--- src/rtl/multicycle_stall_ctrl.sv ---
// Stall controller for multi-cycle EX operations (MULT/DIV): launches the unit, freezes the
// PC and selected pipeline registers until the op completes, then releases for one cycle.
module multicycle_stall_ctrl #(
    parameter int unsigned           NUM_STAGES = 4,
    parameter logic [NUM_STAGES-1:0] HOLD_MASK  = {NUM_STAGES{1'b1}},
    parameter logic [3:0]            MULT_CODE  = 4'b1111,
    parameter logic [3:0]            DIV_CODE   = 4'b1110,
    parameter int unsigned           MULT_LAT   = 3,
    parameter int unsigned           DIV_LAT    = 16,
    parameter int unsigned           CNT_W      = 5,
    parameter bit                    HS_MODE    = 1'b0
) (
    input  logic                  clk,
    input  logic                  rst,
    input  logic                  ex_valid,
    input  logic [3:0]            aluCtrl,
    input  logic                  flush,
    input  logic                  unit_done,
    output logic                  pc_en,
    output logic [NUM_STAGES-1:0] stage_hold,
    output logic                  unit_start,
    output logic                  unit_is_div,
    output logic                  result_valid,
    output logic                  busy,
    output logic [31:0]           perf_stall_cnt
);

    typedef enum logic [1:0] {
        StIdle = 2'b00,
        StBusy = 2'b01,
        StDone = 2'b10,
        StBad  = 2'b11
    } state_e;

    // The start cycle is one stall cycle and the cnt==0 BUSY cycle is another.
    localparam logic [CNT_W-1:0] MultLoad = CNT_W'(MULT_LAT - 2);
    localparam logic [CNT_W-1:0] DivLoad  = CNT_W'(DIV_LAT - 2);

    state_e            state_q, state_d;
    logic [CNT_W-1:0]  cnt_q, cnt_d;
    logic              is_div_q, is_div_d;
    logic [31:0]       perf_q, perf_d;
    logic              hit, hit_div, stall;

    always_comb begin
        state_d      = state_q;
        cnt_d        = cnt_q;
        is_div_d     = is_div_q;
        stall        = 1'b0;
        unit_start   = 1'b0;
        result_valid = 1'b0;
        hit_div      = (aluCtrl == DIV_CODE);
        hit          = ex_valid & ((aluCtrl == MULT_CODE) | hit_div);

        case (state_q)
            StIdle: begin
                if (hit && !flush) begin
                    stall      = 1'b1;
                    unit_start = 1'b1;
                    is_div_d   = hit_div;
                    cnt_d      = hit_div ? DivLoad : MultLoad;
                    state_d    = StBusy;
                end
            end
            StBusy: begin
                if (flush) begin
                    state_d = StIdle;
                end else begin
                    stall = 1'b1;
                    if (HS_MODE) begin
                        if (unit_done) state_d = StDone;
                    end else if (cnt_q == '0) begin
                        state_d = StDone;
                    end else begin
                        cnt_d = cnt_q - 1'b1;
                    end
                end
            end
            // aluCtrl is not decoded here so the completed op cannot re-trigger.
            StDone: begin
                result_valid = 1'b1;
                state_d      = StIdle;
            end
            default: state_d = StIdle;
        endcase

        // State is already IDLE under reset, but a hit in EX must not stall.
        if (rst) begin
            stall        = 1'b0;
            unit_start   = 1'b0;
            result_valid = 1'b0;
        end

        pc_en      = ~stall;
        busy       = stall;
        stage_hold = stall ? HOLD_MASK : '0;
        perf_d     = (stall && (perf_q != 32'hFFFF_FFFF)) ? perf_q + 32'd1 : perf_q;
    end

    always_ff @(posedge clk or posedge rst) begin
        if (rst) begin
            state_q  <= StIdle;
            cnt_q    <= '0;
            is_div_q <= 1'b0;
            perf_q   <= '0;
        end else begin
            state_q  <= state_d;
            cnt_q    <= cnt_d;
            is_div_q <= is_div_d;
            perf_q   <= perf_d;
        end
    end

    assign unit_is_div    = is_div_q;
    assign perf_stall_cnt = perf_q;

endmodule

--- config.mk ---
export PLATFORM = ihp-sg13g2
export DESIGN_NAME = multicycle_stall_ctrl
export DESIGN_NICKNAME = d
export VERILOG_FILES = /design/src/rtl/multicycle_stall_ctrl.sv
export SDC_FILE = /design/constraint.sdc
export NUM_CORES = 1
export LEC_CHECK = 0
export BUFFER_PORTS_ARGS = -buffer_cell sg13g2_buf_4
export CAP_MARGIN = 20
export CORE_UTILIZATION = 43
export DETAILED_ROUTE_END_ITERATION = 12
export MAX_ROUTING_LAYER = Metal4
export PLACE_DENSITY = 0.65
export SETUP_SLACK_MARGIN = 0.02
export SLEW_MARGIN = 20
export SYNTH_ARGS = -nofsm -noshare
export SYNTH_HDL_FRONTEND = slang
export SYNTH_SLANG_ARGS = --single-unit
--- constraint.sdc ---
create_clock -name clk -period 1.41 [get_ports clk]
set_input_delay 0.141 -clock clk [delete_from_list [all_inputs] [get_ports clk]]
set_output_delay 0.141 -clock clk [all_outputs]
set_load 0.02 [all_outputs]
# After elaboration in Yosys (flattened, before gate mapping)
# Index checks and enable logic that the tools add are counted.
# Widths: inputs -> output; s select.
[word_totals]
register_bits = 40
latchBits = 0
ramBits = 0
mem_bits_ro = 0
out_inout_bits = 41
wordCells = 45
mem_count = 0
[op_classes]
n_addsub = 2
n_mul = 0
div_mod_pow = 0
order_cmp = 0
n_eq_ne = 9
shift = 0
muxes = 18
bitwise = 3
n_reduce_logical = 9
[op_table]
columns = ["op", "n"]
rows = [
  ["$add 32x1->32 const B", 1],
  ["$ne 32x32->1 const B", 1],
  ["$mux 5", 3],
  ["$pmux 5 s2", 1],
  ["$eq 4x4->1 const B", 2],
  ["$mux 4", 2],
  ["$mux 1", 7],
  ["$mux 2", 3],
  ["$ne 2x2->1 const B", 3],
  ["$logic_not 5->1", 1],
  ["$sub 5x1->5 const B", 1],
  ["$pmux 2 s2", 1],
  ["$reduce_and 2->1", 2],
  ["$reduce_and 4->1", 1],
  ["$ne 3x3->1 const B", 1],
  ["$eq 2x1->1 const B", 1],
  ["$eq 2x2->1 const B", 1],
  ["$logic_and 1x1->1", 2],
  ["$logic_not 2->1", 1],
  ["$pmux 1 s2", 1],
  ["$reduce_bool 2->1", 1],
  ["$and 1x1->1", 1],
  ["$logic_not 1->1", 1],
  ["$not 1->1", 1],
  ["$or 1x1->1", 1],
]

# Logic depth before layout (Yosys ltp)
# Gate-level depths: netlist (run 1).
[logic_depth]
word_depth = 8
depth_mapped = 8

# Least setup slack after synthesis (run 1)
# OpenSTA, ideal clock, no wires.
[synth_path]
kind = "reg-to-reg"
from = "reg perf_q[2] (netlist: perf_stall_cnt[2])"
to = "reg perf_q[30] (netlist: perf_stall_cnt[30])"
setup_time_ns = 0.120
t_arrival_ns = 1.200
required_time_ns = 1.290
path_slack_ns = 0.090
path_stages_with_launch = 7
path_buffers = 1
period_less_slack_ns = 1.320
cell_sequence = "dfrbpq_1 > and4_1 > and4_2 > and4_1 > buf_8 > nand4_1 > mux2_1"
[synth_via]
elab_chain_cells = 2
elab_cells_between_ends = 3
[synth_lines]
columns = ["element", "line", "text"]
rows = [
  ["start: declaration", "42", "logic [31:0] perf_q, perf_d;"],
  ["start signal: assignment", "110", "perf_q <= perf_d;"],
  ["branches (longest 2 deep; another with $add 32x1->32)", "-", ""],
]
# Parallel ways; which one is timed is not known.
# A chain may end at the register's enable or synchronous reset.

# Worst setup path in the final report (run 1)
[layout_path]
from = "reg perf_q[3] (netlist: perf_stall_cnt[3])"
to = "reg perf_q[29] (netlist: perf_stall_cnt[29])"
# Same word-level chain as after synthesis.

==> results of run 1 <==
logic make-up (layout without fill, tap and decap cells):
| group | after synthesis | after routing | synth area share (%) |
|---|---|---|---|
| xor gates and xnor gates | 20 | 20 | 8.00 |
| DFF | 40 | 40 | 54.0 |
| AOI/OAI and AO/OA | 25 | 25 | 6.50 |
| and+or+nand+nor | 95 | 95 | 25.2 |
| muxes | 4 | 4 | 2.00 |
| buffers and inverters | 21 | 105 | 4.30 |
where the power goes:
part	switching [mW]	total [mW]	internal (mW)
sequential	0.0334	1.64	1.60
combinational	0.103	0.199	0.0963
clock	0.250	0.484	0.234
routing by layer:
metal   vias up  part of all wire (%)  wire length [um]
Metal3       16                    45              2920
Metal5        -                     0                 0
Metal2      718                    54              3500
Metal4        0                  0.67                43
Metal1      916                     -                 -
sequential cells by signal (all words and copies together) (netlist names):
register        flops
perf_stall_cnt     32
cnt_q               5
state_q             2
unit_is_div         1
metrics by stage:
| step | hold slack (ns) | util [%] | power (mW) |
|---|---|---|---|
| 2_1_floorplan | 0.246 | - | 1.75 |
| 3_3_place_gp | 0.265 | 56.5 | 1.85 |
| 3_5_place_dp | 0.272 | 56.5 | 1.85 |
| 4_1_cts | 0.173 | 58.4 | 2.33 |
| 5_1_grt | 0.170 | 58.9 | 2.40 |
| 6_report | 0.181 | 58.9 | 2.32 |
Yosys cell counts (all sizes together):
cell,number
a21o,2
a21oi,13
nand3b,1
nor2,14
xnor2,13
mux2,4
o21ai,9
a22oi,1
nand2b,4
or2,1
nor3,11
nand4,10
nor2b,4
buf,9
and2,10
or3,2
inv,12
dfrbpq,40
nor4,3
and4,8
xor2,7
and3,4
nand3,15
nand2,8
path summary, 6_finish.rpt:
check                           slack, ns               from  cells after the start                  to
worst max-delay path                 0.13  perf_stall_cnt[3]                      5  perf_stall_cnt[29]
worst min-delay path                 0.18         aluCtrl[0]                      3         unit_is_div
worst max register to register       0.13  perf_stall_cnt[3]                      5  perf_stall_cnt[29]
worst min register to register       0.28           cnt_q[4]                      1          state_q[1]
max in group asynchronous            0.78                rst                      4   perf_stall_cnt[6]
min in group asynchronous            0.20                rst                      2  perf_stall_cnt[20]
tightest hold or removal path: stages:
cell    delay [ns]
buf_4         0.06
nor2_1        0.06
mux2_1        0.12
repair_timing:
item / 4_1_cts / 5_1_grt
hold buffers: 0 / 0
setup buffers: 0 / 3
pin swaps: 0 / 3
setup endpoints to repair: 5 / 13
gates resized for setup: 4 / 4
endpoints found under the hold margin: 0 / 0
area by class of cell:
cell class	count	area (sq um)
timing repair buffer	84	994
inverter	12	67.1
sequential	40	1960
fill	443	3260
clock buffer	9	131
multi-input combinational	144	1520
==> flow_summary.yaml, run 1 <==
outcome:
  status: "finished clean"
global_routing:
  grt_pass1_vias: 1757
  grt_max_degree: 9
  grt_overflow: 0
  grt_use_total_pct: 8.05
  metal4_usage_pct: 0
  metal2_usage_pct: 14.3
  grt.busiest_layer: "Metal2"
  antenna_found_initial: 0
  grt_util_metal3_pct: 9.43
  grt_pass1_wl_um: 10300
synth:
  synth_area_sq_mm: 0.00363
  syn-num-nets: 214
  yosysUniqueCellTypes: 28
  netlist_top_cells_area: "dfrbpq_1, xnor2_1, nand3_1"
  ys_seq_elements: 40
  syn_inst: 205
  synth_top_area_cell: "dfrbpq_1"
  syn_avg_cell_area_sq_um: 17.7
  ys_seq_area_share_pct: 54.0
  synth_top_area_share_pct: 54.0
  ys_warn_count: 1
floorplanning:
  pin_count: 50
  std_cell_rows: 23
  die-height_um: 127
  start_util_pct: 45.8
  dieArea_sq_mm: 0.0161
  die_w_um: 127
  core_sq_mm: 0.00793
  tap_cells: 0
clock_network:
  cts_max_path_buffers: 2
  cts_made_buffers: 9
  htreeDepth: 3
  cts_tree: "built"
  clkSinkCount: 40
  clkTransAtPathRegs_ns: 0.04
  cts.root.buffer_cell: "buf_4"
  clk_latency_ns: 0.23
routing:
  viasPerCell: 5.71
  firstDrtPassIters: 4
  drc: 0
  wl_um: 6460
  wl_per_cell_um: 22.3
  antenna_left: 0
  vias: 1650
  drt-initial-drc-count: 81
place:
  dpl.cell_count: 277
  place.detailed.hpwl_um: 5170
  gp_congestion: 0.642
  io_buffers: 48
  dpl_worst_slack_ns: 0.0665
  dpl_cell_area_sq_mm: 0.00448
sta:
  slew_viol_final: 0
  period_minus_slack_ns: 1.28
  hold_viol_final: 0
  final.setup.tns_ns: 0
  setup_violations: 0
  tightest_slew_ns: 0.327
  slew_headroom_pct: 87.0
  setup_slack_ns: 0.125
  drv_fanout: 0
  fmax_ghz: 0.778
  grt_setup_unrepaired: "false"
  clock_skew_ns: 0.00359
  finalCritPeriodShare_pct: 91.1
setup_path:
  crit_slowest_cell: "and4_2"
  cp.required_ns: 1.53
  crit_top_cell: "and4_2"
  crit_family: "simple AND/OR/NAND/NOR gates"
  cp_data_arrival_time_ns: 1.40
  cp_max_fo: 8
  max_stage_delay_ns: 0.23
  crit_type: "flop to flop"
  path_buf_inv: 0
  start_kind: "flop"
  path_cells: "and4_1 > and4_2 > and4_2 > nand3_1 > mux2_1"
  endpoint_kind: "flop"
layout:
  final_cell_mix: "buf_4, dfrbpq_1, buf_1"
  final_nets: 300
  layout-drive-gt1-share_pct: 22.5
  stdcell_count: 289
  final_common_cell: "buf_4"
  antenna_cells: 0
  fin_area_sq_mm: 0.00467
  area_growth_pct: 28.6
min_path:
  hold_class: "input pin to flop"
power_and_ir_drop:
  power.density_mw_per_mm2: 497
  leakagePower_nw: 231
  peakVddDrop_mv: 4.71
flow_run:
  max-cap-violations: 0
Power figures use the tool's default switching activity.
==> run 2, diff against run 1 <==
Settings changed: BUFFER_PORTS_ARGS -buffer_cell sg13g2_buf_4 to unset, CORE_ASPECT_RATIO set to 0.8, DONT_BUFFER_PORTS set to 1, PLACE_DENSITY 0.65 to 0.58.
==> flow_summary.yaml, run 2 (synthesized netlist as in run 1, its figures left out) <==
outcome:
  status: "finished clean"
clock_network:
  clkTransAtPathRegs_ns: 0.04
  cts_max_path_buffers: 2
  clkSinkCount: 40
  cts_made_buffers: 9
  cts_tree: "built"
  htreeDepth: 3
  clk_latency_ns: 0.23
  cts.root.buffer_cell: "buf_4"
min_path:
  hp-start: "flush"
  hold_class: "input pin to flop"
power_and_ir_drop:
  power.density_mw_per_mm2: 544
  peakVddDrop_mv: 5.33
  leakagePower_nw: 266
  netSwitchingFraction_pct: 16.1
  seq_power_share_pct: 72.9
  clkPwrFrac_pct: 20.8
  pwr-share-comb_pct: 6.3
  p_int_mw: 1.89
  switching_power_mw: 0.361
  report.power.total_mw: 2.25
setup_path:
  crit_type: "flop to flop"
  start_kind: "flop"
  cp.required_ns: 1.52
  cp_max_fo: 7
  crit_start: "state_q[1]"
  endpoint_kind: "flop"
  cp_data_arrival_time_ns: 1.43
  reg2reg_from: "state_q[1]"
layout:
  final_cell_mix: "buf_1, dfrbpq_1, nand3_1"
  fin_util_pct: 51.0
  final_nets: 273
  area_growth_pct: 13.9
  layout-drive-gt1-share_pct: 8.40
  largest_reg_flops: 32
  antenna_cells: 0
  final_common_cell: "buf_1"
  nFillCells: 470
floorplanning:
  dieArea_sq_mm: 0.0161
  core_sq_mm: 0.00812
  die-height_um: 117
  std_cell_rows: 21
  pin_count: 50
  start_util_pct: 44.7
  tap_cells: 0
  die_w_um: 138
flow_run:
  max-cap-violations: 0
global_routing:
  grt_pass1_vias: 1562
  antenna_found_initial: 0
  grt_max_degree: 10
  grt_use_total_pct: 8.31
  grt_pass1_wl_um: 10600
  grt_overflow: 0
routing:
  drc: 0
  drt-initial-drc-count: 87
  viasPerCell: 6.08
  vias: 1594
  wl_um: 6740
  antenna_left: 0
  wl_per_cell_um: 25.7
  firstDrtPassIters: 4
sta:
  final.setup.tns_ns: 0
  slew_headroom_pct: 87.7
  drv_fanout: 0
  hold_viol_final: 0
  tightest_slew_ns: 0.308
  fmax_ghz: 0.756
  slew_viol_final: 0
  period_minus_slack_ns: 1.32
  finalCritPeriodShare_pct: 93.9
  setup_violations: 0
  fin_hold_ws_ns: 0.0125
  grt_setup_unrepaired: "false"
  clock_skew_ns: 0.00483
place:
  io_buffers: 0
  gp_congestion: 0.613
  place.detailed.hpwl_um: 5380
[run 2: final cells by class]
class,instances,area [sq um],area share (%)
flip-flops and latches,40,1960,47.4
multi-input cells,144,1530,36.9
clock buffers,9,131,3.16
repair buffers,57,452,10.9
inverters,12,67.1,1.62
[run 2: layer usage]
layer	up-vias	track usage [%]	wire length (um)	part of all wire [%]
Metal5	-	-	0	0
Metal1	865	-	-	-
Metal3	20	9.02	2880	43
Metal4	0	0	133	2.0
Metal2	709	15.7	3730	55
[run 2: power by group through the flow]
stage	registers [mW]	logic [mW]	clock network [mW]
after floorplan	1.68	0.0735	0
after global placement	1.66	0.136	0
after detailed placement	1.66	0.141	0
after CTS	1.64	0.143	0.481
after global routing	1.64	0.160	0.531
final	1.64	0.141	0.468
[run 2: through the flow]
stage | cells | setup slack [ns] | cell area, sq um
floorplan | 205 | 0.0897 | 3630
global placement | 243 | 0.0601 | 3890
CTS | 253 | 0.0266 | 4040
finish | 262 | 0.0865 | 4140
global route | 262 | 0.0161 | 4140
detailed placement | 243 | 0.0260 | 3890
[run 2: final timing paths]
kind | end | slack (ns) | cells past startpoint
worst max-delay path | perf_stall_cnt[30] | 0.09 | 7
worst min-delay path | cnt_q[4] | 0.01 | 2
worst max register to register | perf_stall_cnt[30] | 0.09 | 7
worst min register to register | state_q[1] | 0.28 | 1
max in group asynchronous | perf_stall_cnt[8] | 0.81 | 3
min in group asynchronous | cnt_q[0] | 0.18 | 1
[run 2: critical path, cell delays in order (launching register included)]
cell	delay (ns)
dfrbpq_1	0.21
or3_1	0.16
a21o_1	0.13
inv_2	0.08
and4_2	0.20
buf_1	0.10
nand4_1	0.16
mux2_1	0.17
[run 2: what timing repair did]
action / in CTS / in global routing
hold endpoints to repair: 1 / 0
hold buffers: 1 / 0
resized for setup: 2 / 6
setup buffers: 0 / 9
pin swaps: 0 / 4
setup endpoints to repair: 5 / 22
